--- src/rtl/en_debounce_pkg.sv ---
// en_debounce_pkg: shared types and defaults for the enable debouncer.
//   deb_state_e      - per-channel debounce FSM state encoding
//   DEB_CYCLES_DEF   - default number of stable synchronized cycles
//   CNT_W_DEF        - default debounce counter width
package en_debounce_pkg;

    typedef enum logic [1:0] {
        ST_LO  = 2'd0,
        CHK_HI = 2'd1,
        ST_HI  = 2'd2,
        CHK_LO = 2'd3
    } deb_state_e;

    localparam int unsigned DEB_CYCLES_DEF = 4;
    localparam int unsigned CNT_W_DEF      = 8;

endpackage

--- src/rtl/en_debounce_ch.sv ---
// en_debounce_ch: one debounce channel (2-flop synchronizer, 4-state FSM,
// stability counter, optional rising-edge pulse).
// Ports:
//   clk_i   - clock
//   rst_ni  - asynchronous active-low reset
//   ena_i   - 1: FSM/counter advance, 0: debounce state frozen
//   raw_i   - asynchronous raw level
//   en_o    - registered debounced level
//   rise_o  - one-cycle pulse on en_o 0->1 (tied 0 unless EN_DEBOUNCE_RISE_EN)
// Configuration macro: EN_DEBOUNCE_RISE_EN
module en_debounce_ch
    import en_debounce_pkg::*;
#(
    parameter int unsigned DEB_CYCLES = DEB_CYCLES_DEF,
    parameter int unsigned CNT_W      = CNT_W_DEF
) (
    input  logic clk_i,
    input  logic rst_ni,
    input  logic ena_i,
    input  logic raw_i,
    output logic en_o,
    output logic rise_o
);

    localparam logic [CNT_W-1:0] CNT_LAST = CNT_W'(DEB_CYCLES - 1);

    logic             sync1_q;
    logic             sync2_q;
    logic             s;
    deb_state_e       state_q, state_d;
    logic [CNT_W-1:0] cnt_q, cnt_d;
    logic             en_q, en_d;

    // Synchronizer keeps sampling regardless of ena_i.
    always_ff @(posedge clk_i or negedge rst_ni) begin
        if (!rst_ni) begin
            sync1_q <= 1'b0;
            sync2_q <= 1'b0;
        end else begin
            sync1_q <= raw_i;
            sync2_q <= sync1_q;
        end
    end

    assign s = sync2_q;

    always_ff @(posedge clk_i or negedge rst_ni) begin
        if (!rst_ni) begin
            state_q <= ST_LO;
            cnt_q   <= '0;
            en_q    <= 1'b0;
        end else begin
            state_q <= state_d;
            cnt_q   <= cnt_d;
            en_q    <= en_d;
        end
    end

    always_comb begin
        state_d = state_q;
        cnt_d   = cnt_q;
        en_d    = en_q;
        if (ena_i) begin
            case (state_q)
                ST_LO: begin
                    if (s) begin
                        state_d = CHK_HI;
                        cnt_d   = '0;
                    end
                end
                CHK_HI: begin
                    if (!s) begin
                        state_d = ST_LO;
                        cnt_d   = '0;
                    end else if (cnt_q == CNT_LAST) begin
                        state_d = ST_HI;
                        cnt_d   = '0;
                        en_d    = 1'b1;
                    end else begin
                        cnt_d = cnt_q + CNT_W'(1);
                    end
                end
                ST_HI: begin
                    if (!s) begin
                        state_d = CHK_LO;
                        cnt_d   = '0;
                    end
                end
                CHK_LO: begin
                    if (s) begin
                        state_d = ST_HI;
                        cnt_d   = '0;
                    end else if (cnt_q == CNT_LAST) begin
                        state_d = ST_LO;
                        cnt_d   = '0;
                        en_d    = 1'b0;
                    end else begin
                        cnt_d = cnt_q + CNT_W'(1);
                    end
                end
                default: begin
                    state_d = ST_LO;
                    cnt_d   = '0;
                end
            endcase
        end
    end

    assign en_o = en_q;

`ifdef EN_DEBOUNCE_RISE_EN
    logic rise_q, rise_d;

    // Fires on the same edge that sets en, so rise and en read 1 together.
    always_comb begin
        rise_d = ena_i && (state_q == CHK_HI) && s && (cnt_q == CNT_LAST);
    end

    always_ff @(posedge clk_i or negedge rst_ni) begin
        if (!rst_ni) begin
            rise_q <= 1'b0;
        end else begin
            rise_q <= rise_d;
        end
    end

    assign rise_o = rise_q;
`else
    assign rise_o = 1'b0;
`endif

endmodule

--- src/rtl/en_debounce.sv ---
// en_debounce: two independent debounced enable channels.
// Ports:
//   clk    - clock
//   rst_n  - asynchronous active-low reset
//   ena    - 1: debounce counters advance, 0: frozen
//   raw1/2 - asynchronous raw enable requests
//   en1/2  - registered debounced levels
//   rise1/2- one-cycle pulse on en 0->1
// Configuration macro: EN_DEBOUNCE_RISE_EN (rise1/rise2 tied 0 when undefined)
module en_debounce
    import en_debounce_pkg::*;
#(
    parameter int unsigned DEB_CYCLES = DEB_CYCLES_DEF,
    parameter int unsigned CNT_W      = CNT_W_DEF
) (
    input  logic clk,
    input  logic rst_n,
    input  logic ena,
    input  logic raw1,
    input  logic raw2,
    output logic en1,
    output logic en2,
    output logic rise1,
    output logic rise2
);

    en_debounce_ch #(
        .DEB_CYCLES (DEB_CYCLES),
        .CNT_W      (CNT_W)
    ) u_ch1 (
        .clk_i  (clk),
        .rst_ni (rst_n),
        .ena_i  (ena),
        .raw_i  (raw1),
        .en_o   (en1),
        .rise_o (rise1)
    );

    en_debounce_ch #(
        .DEB_CYCLES (DEB_CYCLES),
        .CNT_W      (CNT_W)
    ) u_ch2 (
        .clk_i  (clk),
        .rst_ni (rst_n),
        .ena_i  (ena),
        .raw_i  (raw2),
        .en_o   (en2),
        .rise_o (rise2)
    );

endmodule

--- config.mk ---
export PLATFORM = ihp-sg13g2
export DESIGN_NAME = en_debounce
export DESIGN_NICKNAME = d
export VERILOG_FILES = /design/src/rtl/en_debounce_pkg.sv /design/src/rtl/en_debounce_ch.sv /design/src/rtl/en_debounce.sv
export SDC_FILE = /design/constraint.sdc
export NUM_CORES = 1
export LEC_CHECK = 0
export ABC_AREA = 1
export BUFFER_PORTS_ARGS = -buffer_cell sg13g2_buf_2
export CAP_MARGIN = 20
export CORE_UTILIZATION = 35
export CTS_CLUSTER_DIAMETER = 30
export DETAILED_ROUTE_END_ITERATION = 10
export PLACE_DENSITY_LB_ADDON = 0.2
export SLEW_MARGIN = 10
export SYNTH_ARGS = -nofsm -noshare
export SYNTH_HDL_FRONTEND = slang
export SYNTH_SLANG_ARGS = --single-unit
--- constraint.sdc ---
create_clock -name clk -period 0.91 [get_ports clk]
set_input_delay 0.1365 -clock clk [delete_from_list [all_inputs] [get_ports clk]]
set_output_delay 0.1365 -clock clk [all_outputs]
set_load 0.005 [all_outputs]
Word level (Yosys, flattened, before mapping)
Index checks and enable logic that the tools add are counted.
{"block": "word_totals", "reg_bits": 26, "input_bits": 5, "out_inout_bits": 4, "wordCells": 82}
{"block": "op_classes", "addsub": 2, "eq_ne": 24, "n_mux": 36, "n_reduce_logical": 10}
{"operator": "8-bit two-way mux", "count": 10}
{"operator": "8-bit case mux with 4 select lines", "count": 2}
{"operator": "2-bit two-way mux", "count": 12}
{"operator": "8-bit by 1-bit adder with 8-bit output, second input constant", "count": 2}
{"operator": "8-bit by 2-bit equality test with 1-bit output, second input constant", "count": 2}
{"operator": "2-bit by 1-bit inequality test with 1-bit output, second input constant", "count": 8}
{"operator": "2-bit case mux with 4 select lines", "count": 2}
{"operator": "6-bit AND reduction", "count": 2}
{"operator": "5-bit AND reduction", "count": 2}
{"operator": "2-bit equality test, second input constant", "count": 4}
{"operator": "1-bit two-way mux", "count": 8}
{"operator": "2-bit inequality test, second input constant", "count": 4}
{"operator": "3-bit by 1-bit inequality test with 1-bit output, second input constant", "count": 2}
{"operator": "3-bit inequality test, second input constant", "count": 2}
{"operator": "3-bit AND reduction", "count": 2}
{"operator": "2-bit by 1-bit equality test with 1-bit output, second input constant", "count": 2}
{"operator": "2-bit zero test", "count": 2}
{"operator": "1-bit case mux with 2 select lines", "count": 2}
{"operator": "2-bit nonzero test", "count": 2}

Logic depth before layout (Yosys ltp)
Gate-level depths: netlist of the first run.
{"block": "depth", "word_depth": 4, "depth_mapped": 9, "mapped_depth_nobuf": 9}

Cells and area by module
From an unflattened synthesis of the first run, not the netlist that was laid out.
{"block": "unflattened", "hier_cells": 146, "area_unflattened_um2": 2280.6}
{"mod": "en_debounce_ch at u_ch2", "instances": 1, "cells_each": 73, "area_per_inst_um2": 1146.7, "seq_area_each_um2": 636.9}
{"mod": "en_debounce_ch at u_ch1", "instances": 1, "cells_each": 73, "area_per_inst_um2": 1134.0, "seq_area_each_um2": 636.9}

Worst setup path before layout of the first run
No wires, ideal clock.
{"block": "synth_timing", "kind": "register to register", "startpoint": "reg u_ch1.state_q[1]", "endpoint": "reg u_ch1.state_q[1]", "setup_ps": 127, "arrival_ps": 714, "required_ps": 783, "path_slack_ps": 69, "stages_incl_launch_ff": 9, "n_path_buf": 0, "period_less_slack_ps": 841, "path_cell_list": "dfrbpq_1 -> xnor2_1 -> nand2_1 -> nand2_2 -> inv_1 -> nand2_2 -> nor2_2 -> nand2_1 -> o21ai_1"}
{"block": "synth_between", "elab_chain_cells": 3, "elab_cells_between_ends": 10, "classes_between": "7 x eq/ne; 1 x mux; 2 x reduce/logical"}
{"item": "start: declaration", "line_no": "en_debounce_ch.sv:30", "source": "deb_state_e state_q, state_d;"}
{"item": "start signal: assignment", "line_no": "en_debounce_ch.sv:53", "source": "state_q <= state_d;"}
{"item": "2-bit equality test (tied with other cells)", "line_no": "en_debounce_ch.sv:64", "source": "case (state_q)"}
{"item": "3-bit by 1-bit inequality test with 1-bit output (no line) (tied with other cells)"}
{"item": "5-bit AND reduction (no line)"}
Parallel ways exist; a longest one is shown, timed or not.
A chain may end at the register's enable or synchronous reset.

Worst setup path in the final report of the first run
Ends and elaborated chain as after synthesis.

==> results of run 1 <==
final cells by class:
type | count | area [µm²] | share of cell area, %
sequential | 26 | 1290 | 46.3
inverter | 20 | 116 | 4.17
timing repair buffer | 36 | 288 | 10.4
tie | 2 | 14.5 | 0.522
multi-input combinational | 101 | 991 | 35.6
clock inverter | 2 | 10.9 | 0.391
clock buffer | 5 | 72.6 | 2.61
synth_stat cells (all sizes together), types with 2 or more instances:
| cell | number | area (µm²) |
|---|---|---|
| inv | 20 | 114 |
| nand2 | 26 | 203 |
| xnor2 | 3 | 43.5 |
| nand3 | 7 | 63.5 |
| o21ai | 6 | 54.4 |
| nand2b | 3 | 27.2 |
| dfrbpq | 26 | 1270 |
| nor3 | 13 | 132 |
| nor2b | 3 | 27.2 |
| a21oi | 7 | 68.9 |
| nand4 | 3 | 32.7 |
| buf | 2 | 14.5 |
| nor2 | 27 | 210 |
stage by stage:
stage	setup WS (ps)	hold slack, ps	power, mW
6_report	-27.3	22.8	3.42
5_1_grt	-101	2.06	3.63
4_1_cts	-7.51	16.1	3.30
3_5_place_dp	-13.7	186	2.77
3_3_place_gp	3.34	186	2.75
2_1_floorplan	69.1	169	2.51
worst max-delay path: cells and delay by family (launching register included):
kind | cells | cell delay (ps)
AOI/OAI and AO/OA | 1 | 50
xor gates and xnor gates | 1 | 120
buffers and inverters | 1 | 80
DFF | 1 | 190
and+or+nand+nor | 5 | 350
report_power, final:
part,switching (mW),internal (mW),total [mW]
Combinational,0.536,0.395,0.931
Sequential,0.103,1.93,2.03
Clock,0.248,0.210,0.458
Total,0.887,2.54,3.42
logic make-up (layout without fill, tap and decap cells):
family | count (synthesis) | after routing | share of synthesized area (%)
AO/OA/AOI/OAI | 13 | 13 | 5.35
XOR/XNOR | 3 | 3 | 1.89
buffers and inverters | 22 | 63 | 5.59
flip-flops | 26 | 26 | 55.2
other | 1 | 2 | 0.315
AND/OR/NAND/NOR | 85 | 85 | 31.6
final timing paths:
path / start / end / slack (ps) / cells past startpoint
min in group asynchronous: rst_n / u_ch1.state_q[0] / 160 / 1
max in group asynchronous: rst_n / u_ch1.cnt_q[6] / 540 / 2
setup reg to reg: u_ch1.state_q[1] / u_ch1.state_q[1] / -30 / 8
hold / removal: raw2 / u_ch2.sync1_q / 20 / 1
setup / recovery: u_ch1.state_q[1] / u_ch1.state_q[1] / -30 / 8
hold reg to reg: u_ch2.sync1_q / u_ch2.s / 200 / 0
timing repair:
action                                  in CTS  in global routing
setup buffers                                6                  7
gates resized for setup                      9                 24
endpoints found under the setup margin       8                 20
pin swaps                                    5                 17
flip-flops by register name (all words and copies together) (netlist names):
register	count
u_ch2.s	1
u_ch2.cnt_q	8
u_ch2.state_q	2
u_ch1.cnt_q	8
u_ch1.sync1_q	1
u_ch1.s	1
u_ch1.state_q	2
u_ch2.sync1_q	1
u_ch2.en_o	1
u_ch1.en_o	1
placed cells by master, fill, tap and decap left out, drive strengths merged:
cell type   n
nand2b      3
xnor2       3
buf        41
inv        22
nand3       7
dfrbpq     26
a21oi       7
nor4        1
and2        1
o21ai       6
nor3       13
nand3b      1
tielo       2
nand4       3
nor2       27
nand2      26
nor2b       3
layer usage:
layer / global-route usage, % / vias up
Metal2: 9.98 / 447
Metal5: 0 / -
Metal3: 6.29 / 10
Metal1: - / 578
Metal4: 0 / 0
==> impl_metrics.tcl, run 1 <==
set metrics [dict create \
    placed_cell_area_mm2 0.00248 \
    fin_crit_sh_pct 103 \
    wl_um 3610 \
    syn2layout_area_growth_pct 20.6 \
    max-clock-path-buffers 2 \
    fmax_mhz 1070 \
    ant_nets 0 \
    drive_above_1_share_pct 31.3 \
    placedCellCount 172 \
    route.metal3.wl_um 1540 \
    drtIter0Drc 47 \
    worstPathMaxFanout 6 \
    drv_fanout 0 \
    rsz0062_at_grt "true" \
    status "finished with violations" \
    drt-wirelength-per-cell_um 18.8 \
    setup_violations 4 \
    grt_overflow_total 0 \
    yosysWarnings 1 \
    cts_root_buf "buf_4" \
    arrival_ps 1000 \
    cp_slowest_cell "dfrbpq_2" \
    top_layer_used "Metal4" \
    port_buffers 6 \
    ir_worst_vdd_mv 11.3 \
    place.gp.congestion 0.471 \
    dieArea_mm2 0.0135 \
    max_slew_margin_pct 93.8 \
    wirelength_metal2_um 2040 \
    rows 21 \
    cts_hold_buf 0 \
    synth_ff_type "dfrbpq_1" \
    design_area_mm2 0.00278 \
    drc 0 \
    start_kind "register" \
    power_density_mw_per_mm2 1230 \
    yosysUniqueCellTypes 22 \
    grt_pass1_vias 1087 \
    pin_count 9 \
    core_mm2 0.00640 \
    wl_metal4_um 31 \
    ys_ff_latch 26 \
    final_cells 192 \
    p_leak_nw 237 \
    hold_violations 0 \
    worstSetupPathType "reg -> reg" \
    die_y_um 116 \
    cts_tree "done" \
    worst_pin_slew_ps 155 \
    tap_cells 0 \
    fin_ws_ps -27.3 \
    slew_viol_final 0 \
    final_nets 197 \
    violations "negative setup slack" \
    avgSynthCellArea_um2 15.4 \
    path_clk_slew_ps 50 \
    tns_ps -81.9 \
    routed-via-count 1035 \
    fillers 400 \
    syn-cell-area_mm2 0.00231 \
    holdCritPathClass "in -> reg" \
    grt_start_max_net_pins 9 \
    cts.sinks 26 \
    fin_worst_skew_ps 4.67 \
    utilization_pct 43.5 \
    die_w_um 116 \
    avgViaCountPerCell 5.39 \
    dr.pass1.iters 4 \
    dpl.hpwl_um 2570 \
    grtUsageTotal_pct 3.95 \
    end_kind "register" \
    yosysSeqAreaShare_pct 55.2 \
    netlist_instances 150 \
    cts_max_level 2 \
    min_period_ps 937 \
    cpPeakStageDelay_ps 190 \
    antenna_cells 0 \
    antenna_found_initial 0 \
    grt_pass1_wl_um 6020 \
    cts_buffers 5 \
    cp.required_ps 970 \
    crit_chain "xnor2_1 > nand2_1 > nand2_2 > inv_1 > nand2_2 > nor2_2 > nand2_1 > o21ai_1" \
    clock_latency_ps 200 \
    start_util_pct 36.0 \
    max_cap_violations 0 \
]
Note: power is estimated with default switching activity, not from simulation.
==> inputs of run 2 (changes only) <==
HOLD_SLACK_MARGIN = 0.08   (was not set)
REMOVE_ABC_BUFFERS = 1   (was not set)
==> run 2 against run 1 <==
The run still ends with negative setup slack unresolved. Register-to-register slack gained 20 ps. Utilization decreased by 0.40 points. Count of clock-buffer cells in the layout stayed put. Flip-flop and latch count is the same. Worst setup slack gained 18 ps. Total power down 2.4%. Largest cell class unchanged. Largest power group unchanged. Sequential share of layout area grew 0.23 points.
==> impl_metrics.tcl, run 2 (synthesis gave the netlist of run 1 again) <==
set metrics [dict create \
    placedCellCount 171 \
    die_w_um 116 \
    total_power_mw 3.34 \
    fmax_mhz 1090 \
    syn2layout_area_growth_pct 19.5 \
    pin_count 9 \
    sw_frac_of_total_pct 25.3 \
    antenna_cells 0 \
    reg2reg_from "u_ch1.cnt_q[2]" \
    p_leak_nw 240 \
    hold-path-cell-count 3 \
    fin_ws_ps -9.18 \
    max_cap_violations 0 \
    grt_start_max_net_pins 9 \
    wl_um 3610 \
    p_clk_share_pct 13.6 \
    utilization_pct 43.1 \
    holdCritPathClass "in -> reg" \
    tns_ps -9.43 \
    reg.largest.list "u_ch1.cnt_q: 8 flops, u_ch2.cnt_q: 8 flops" \
    drc 0 \
    antenna_found_initial 0 \
    p_switching_mw 0.845 \
    max_slew_margin_pct 92.6 \
    cts_max_level 2 \
    hold_violations 0 \
    grtUsageTotal_pct 3.77 \
    cts_buffers 5 \
    cts_tree "done" \
    dr.pass1.iters 4 \
    use_metal4_pct 0 \
    place.gp.congestion 0.469 \
    fin_crit_sh_pct 101 \
    dpl.hpwl_um 2520 \
    fillers 393 \
    combinationalPowerShare_pct 25.8 \
    internal_power_mw 2.50 \
    drt-wirelength-per-cell_um 18.8 \
    min_period_ps 919 \
    path_clk_slew_ps 50 \
    route.metal3.wl_um 1470 \
    routed-via-count 1029 \
    arrival_ps 990 \
    rsz0062_at_grt "true" \
    seqPwrFrac_pct 60.6 \
    grt_util_metal3_pct 6.01 \
    wirelength_metal2_um 2080 \
    ant_nets 0 \
    worstSetupPathType "reg -> reg" \
    placed_cell_area_mm2 0.00247 \
    grt_pass1_vias 1039 \
    grt_busiest_layer "Metal2" \
    worst-r2r-setup-slack_ps -9 \
    wl_metal4_um 55 \
    rows 21 \
    r2r-end "u_ch1.cnt_q[4]" \
    slew_viol_final 0 \
    drive_above_1_share_pct 23.4 \
    design_area_mm2 0.00276 \
    drtIter0Drc 44 \
    mostFrequentLayoutCells "24 x buf_1, 21 x inv_1, 21 x dfrbpq_1" \
    start_kind "register" \
    hold_ws_ps 175 \
    cts_root_buf "buf_4" \
    layout_commonest_cell "buf_1" \
    port_buffers 6 \
    r2r_cells 5 \
    final_cells 192 \
    core_mm2 0.00640 \
    worstPathMaxFanout 3 \
    worst_pin_slew_ps 185 \
    status "finished with violations" \
    worstHoldStart "ena" \
    pre_cts_ws_ps -16.7 \
    ir_worst_vdd_mv 9.29 \
    power_density_mw_per_mm2 1210 \
    use_metal2_pct 9.52 \
    grt_pass1_wl_um 5800 \
    die_y_um 116 \
    grt_overflow_total 0 \
    violations "negative setup slack" \
    setup_violations 2 \
    final_nets 197 \
    whs_endpoint "u_ch1.cnt_q[0]" \
    cts.sinks 26 \
    avgViaCountPerCell 5.36 \
    cp.required_ps 980 \
    clock_latency_ps 200 \
    end_kind "register" \
    tap_cells 0 \
    fin_worst_skew_ps 8.44 \
    drv_fanout 0 \
    max-clock-path-buffers 2 \
    dieArea_mm2 0.0135 \
    start_util_pct 36.0 \
]
run 2: worst max path at each step:
stage / from / endpoint / slack [ps] / depth (start not counted)
after CTS: u_ch1.cnt_q[1] / u_ch1.cnt_q[7] / -1 / 6
after detailed placement: u_ch1.cnt_q[2] / u_ch1.cnt_q[6] / -20 / 7
after global routing: u_ch1.cnt_q[2] / u_ch1.cnt_q[6] / -110 / 7
after floorplan: u_ch1.state_q[1] / u_ch1.state_q[1] / 70 / 8
after global placement: u_ch2.state_q[1] / u_ch2.state_q[0] / -2 / 5
final: u_ch1.cnt_q[2] / u_ch1.cnt_q[4] / -9 / 5
run 2: cell type report:
cell class	instances	area, µm²	share of cell area (%)
clock buffers	5	72.6	2.63
flip-flops and latches	26	1280	46.5
multi-input cells	101	963	35.0
clock inverters	2	10.9	0.395
repair buffers	36	298	10.8
tie cells	2	14.5	0.527
inverters	20	114	4.15
run 2: power groups by stage:
stage	clock network (mW)	registers [mW]	logic, mW
after floorplan	0	2.01	0.496
after global placement	0	2.01	0.738
after detailed placement	0	2.03	0.742
after CTS	0.464	2.00	0.774
after global routing	0.512	2.04	0.978
final	0.454	2.02	0.863
run 2: critical path: stages, from the launching register on:
cell and delay (ps):
dfrbpq_2 200, nand3_1 170, buf_1 130, nor3_1 150
nor2_1 60, nor3_1 80
run 2: layer usage:
layer | up-vias | part of all wire, %
Metal5 | - | 0
Metal4 | 0 | 1.5
Metal3 | 8 | 41
Metal2 | 442 | 58
Metal1 | 579 | -
run 2: what timing repair did:
item | CTS | global route
pin swaps | 1 | 7
hold buffers | 2 | 0
setup buffers | 2 | 10
resized for setup | 2 | 16
endpoints found under the setup margin | 6 | 21
hold endpoints to repair | 2 | 0
==> inputs of run 3 (changes only) <==
clock period = 1.1 ns   (was 0.91 ns; I/O delays follow)
==> run 3 against run 2 <==
The run now ends clean. Design area down 9.0%. Utilization down 3.9 points. Worst hold slack better by 20 ps. Clock power down 17%.
==> impl_metrics.tcl, run 3 (synthesis gave the netlist of run 1 again) <==
set metrics [dict create \
    grt_pass1_vias 991 \
    holdCritPathClass "reg -> reg" \
    layout_commonest_cell "dfrbpq_1" \
    min_period_ps 975 \
    worst-r2r-setup-slack_ps 130 \
    die_y_um 116 \
    worstHoldStart "u_ch1.sync1_q" \
    tns_ps 0 \
    drc 0 \
    final_nets 174 \
    port_buffers 6 \
    placedCellCount 160 \
    sw_frac_of_total_pct 24.1 \
    p_switching_mw 0.624 \
    grt_start_max_net_pins 9 \
    final_cells 169 \
    end_kind "register" \
    fin_crit_sh_pct 88.6 \
    max-clock-path-buffers 2 \
    postCtsSetupRepairBufs 0 \
    cts_tree "done" \
    total_power_mw 2.59 \
    combinationalPowerShare_pct 21.2 \
    crit_family "simple AND/OR/NAND/NOR gates" \
    dr.pass1.iters 4 \
    grt_pass1_wl_um 5570 \
    mostFrequentLayoutCells "26 x dfrbpq_1, 23 x nor2_1, 22 x nand2_1" \
    die_w_um 116 \
    arrival_ps 1060 \
    clock_latency_ps 190 \
    grtUsageTotal_pct 3.73 \
    crit_path_frequent_cell "nor2_1" \
    cts_buffers 5 \
    cts_max_level 2 \
    antenna_cells 0 \
    drv_fanout 0 \
    worst_pin_slew_ps 203 \
    placed_cell_area_mm2 0.00239 \
    status "complete, no violations" \
    routed-via-count 978 \
    avgViaCountPerCell 5.79 \
    grt_overflow_total 0 \
    fin_worst_skew_ps 6.02 \
    crit_chain "nand3_1 > nor2_1 > inv_1 > nor3_2 > nand2_1 > nand2b_1 > nor2_1" \
    crit_end "u_ch1.cnt_q[6]" \
    max_slew_margin_pct 91.9 \
    fmax_mhz 1030 \
    path_clk_slew_ps 50 \
    core_mm2 0.00640 \
    syn2layout_area_growth_pct 8.81 \
    drt-wirelength-per-cell_um 19.5 \
    critPathLaunch "u_ch1.cnt_q[0]" \
    rsz0062_at_grt "false" \
    fillers 411 \
    wl_um 3290 \
    pin_count 9 \
    cp.depth 7 \
    dieArea_mm2 0.0135 \
    r2r-end "u_ch1.cnt_q[6]" \
    cts.sinks 26 \
    setup_violations 0 \
    ant_nets 0 \
    drtIter0Drc 35 \
    worstSetupPathType "reg -> reg" \
    slew_viol_final 0 \
    internal_power_mw 1.96 \
    hold_ws_ps 195 \
    antenna_found_initial 0 \
    cpPeakStageDelay_ps 210 \
    ir_worst_vdd_mv 12.1 \
    dpl.hpwl_um 2550 \
    design_area_mm2 0.00251 \
    start_util_pct 36.0 \
    p_leak_nw 250 \
    seqPwrFrac_pct 64.3 \
    start_kind "register" \
    max_cap_violations 0 \
    power_density_mw_per_mm2 1030 \
    rows 21 \
    tap_cells 0 \
    place.gp.congestion 0.476 \
    cp.required_ps 1190 \
    drive_above_1_share_pct 14.8 \
    reg.largest.list "u_ch1.cnt_q: 8 flops, u_ch2.cnt_q: 8 flops" \
    cts_root_buf "buf_4" \
    hold_violations 0 \
    worstPathMaxFanout 4 \
    p_clk_share_pct 14.5 \
    critPathBufInv 1 \
    cp_slowest_cell "dfrbpq_1" \
    r2r_cells 7 \
    reg2reg_from "u_ch1.cnt_q[0]" \
]
run 3: metrics by stage:
stage | setup WS [ps] | util [%]
6_report | 125 | 39.2
5_1_grt | 8.82 | 39.2
4_1_cts | 110 | 39.2
3_5_place_dp | 131 | 37.4
3_3_place_gp | 118 | 37.4
2_1_floorplan | 259 | -
run 3: power groups by stage:
| stage | sequential [mW] | clock, mW | combinational (mW) |
|---|---|---|---|
| finish | 1.66 | 0.375 | 0.548 |
| global route | 1.68 | 0.423 | 0.641 |
| CTS | 1.67 | 0.392 | 0.557 |
| detailed placement | 1.68 | 0 | 0.551 |
| global placement | 1.68 | 0 | 0.544 |
| floorplan | 1.66 | 0 | 0.411 |
run 3: how the worst min path moves through the flow:
| stage | to | slack, ps | depth (start not counted) |
|---|---|---|---|
| after detailed placement | u_ch1.s | 190 | 0 |
| after global routing | u_ch1.en_o | 200 | 1 |
| after global placement | u_ch2.s | 180 | 0 |
| after CTS | u_ch1.s | 190 | 0 |
| after floorplan | u_ch1.s | 180 | 0 |
| final | u_ch1.s | 190 | 0 |
run 3: cell type report:
| class | count | area [µm²] | share of cell area, % |
|---|---|---|---|
| flip-flops and latches | 26 | 1270 | 50.8 |
| clock inverters | 2 | 10.9 | 0.434 |
| tie cells | 2 | 14.5 | 0.578 |
| repair buffers | 13 | 127 | 5.06 |
| multi-input cells | 101 | 896 | 35.7 |
| clock buffers | 5 | 72.6 | 2.89 |
| inverters | 20 | 114 | 4.56 |
run 3: routing by layer:
layer   vias up  track usage [%]  wire length [µm]
Metal1      537                -                 -
Metal2      432             8.71              1690
Metal3        7             6.48              1570
Metal4        2                0                26
Metal5        -                0                 7
run 3: what timing repair did:
item,CTS,global route
endpoints found under the hold margin,2,0
hold buffers,2,0
gates resized for setup,0,0
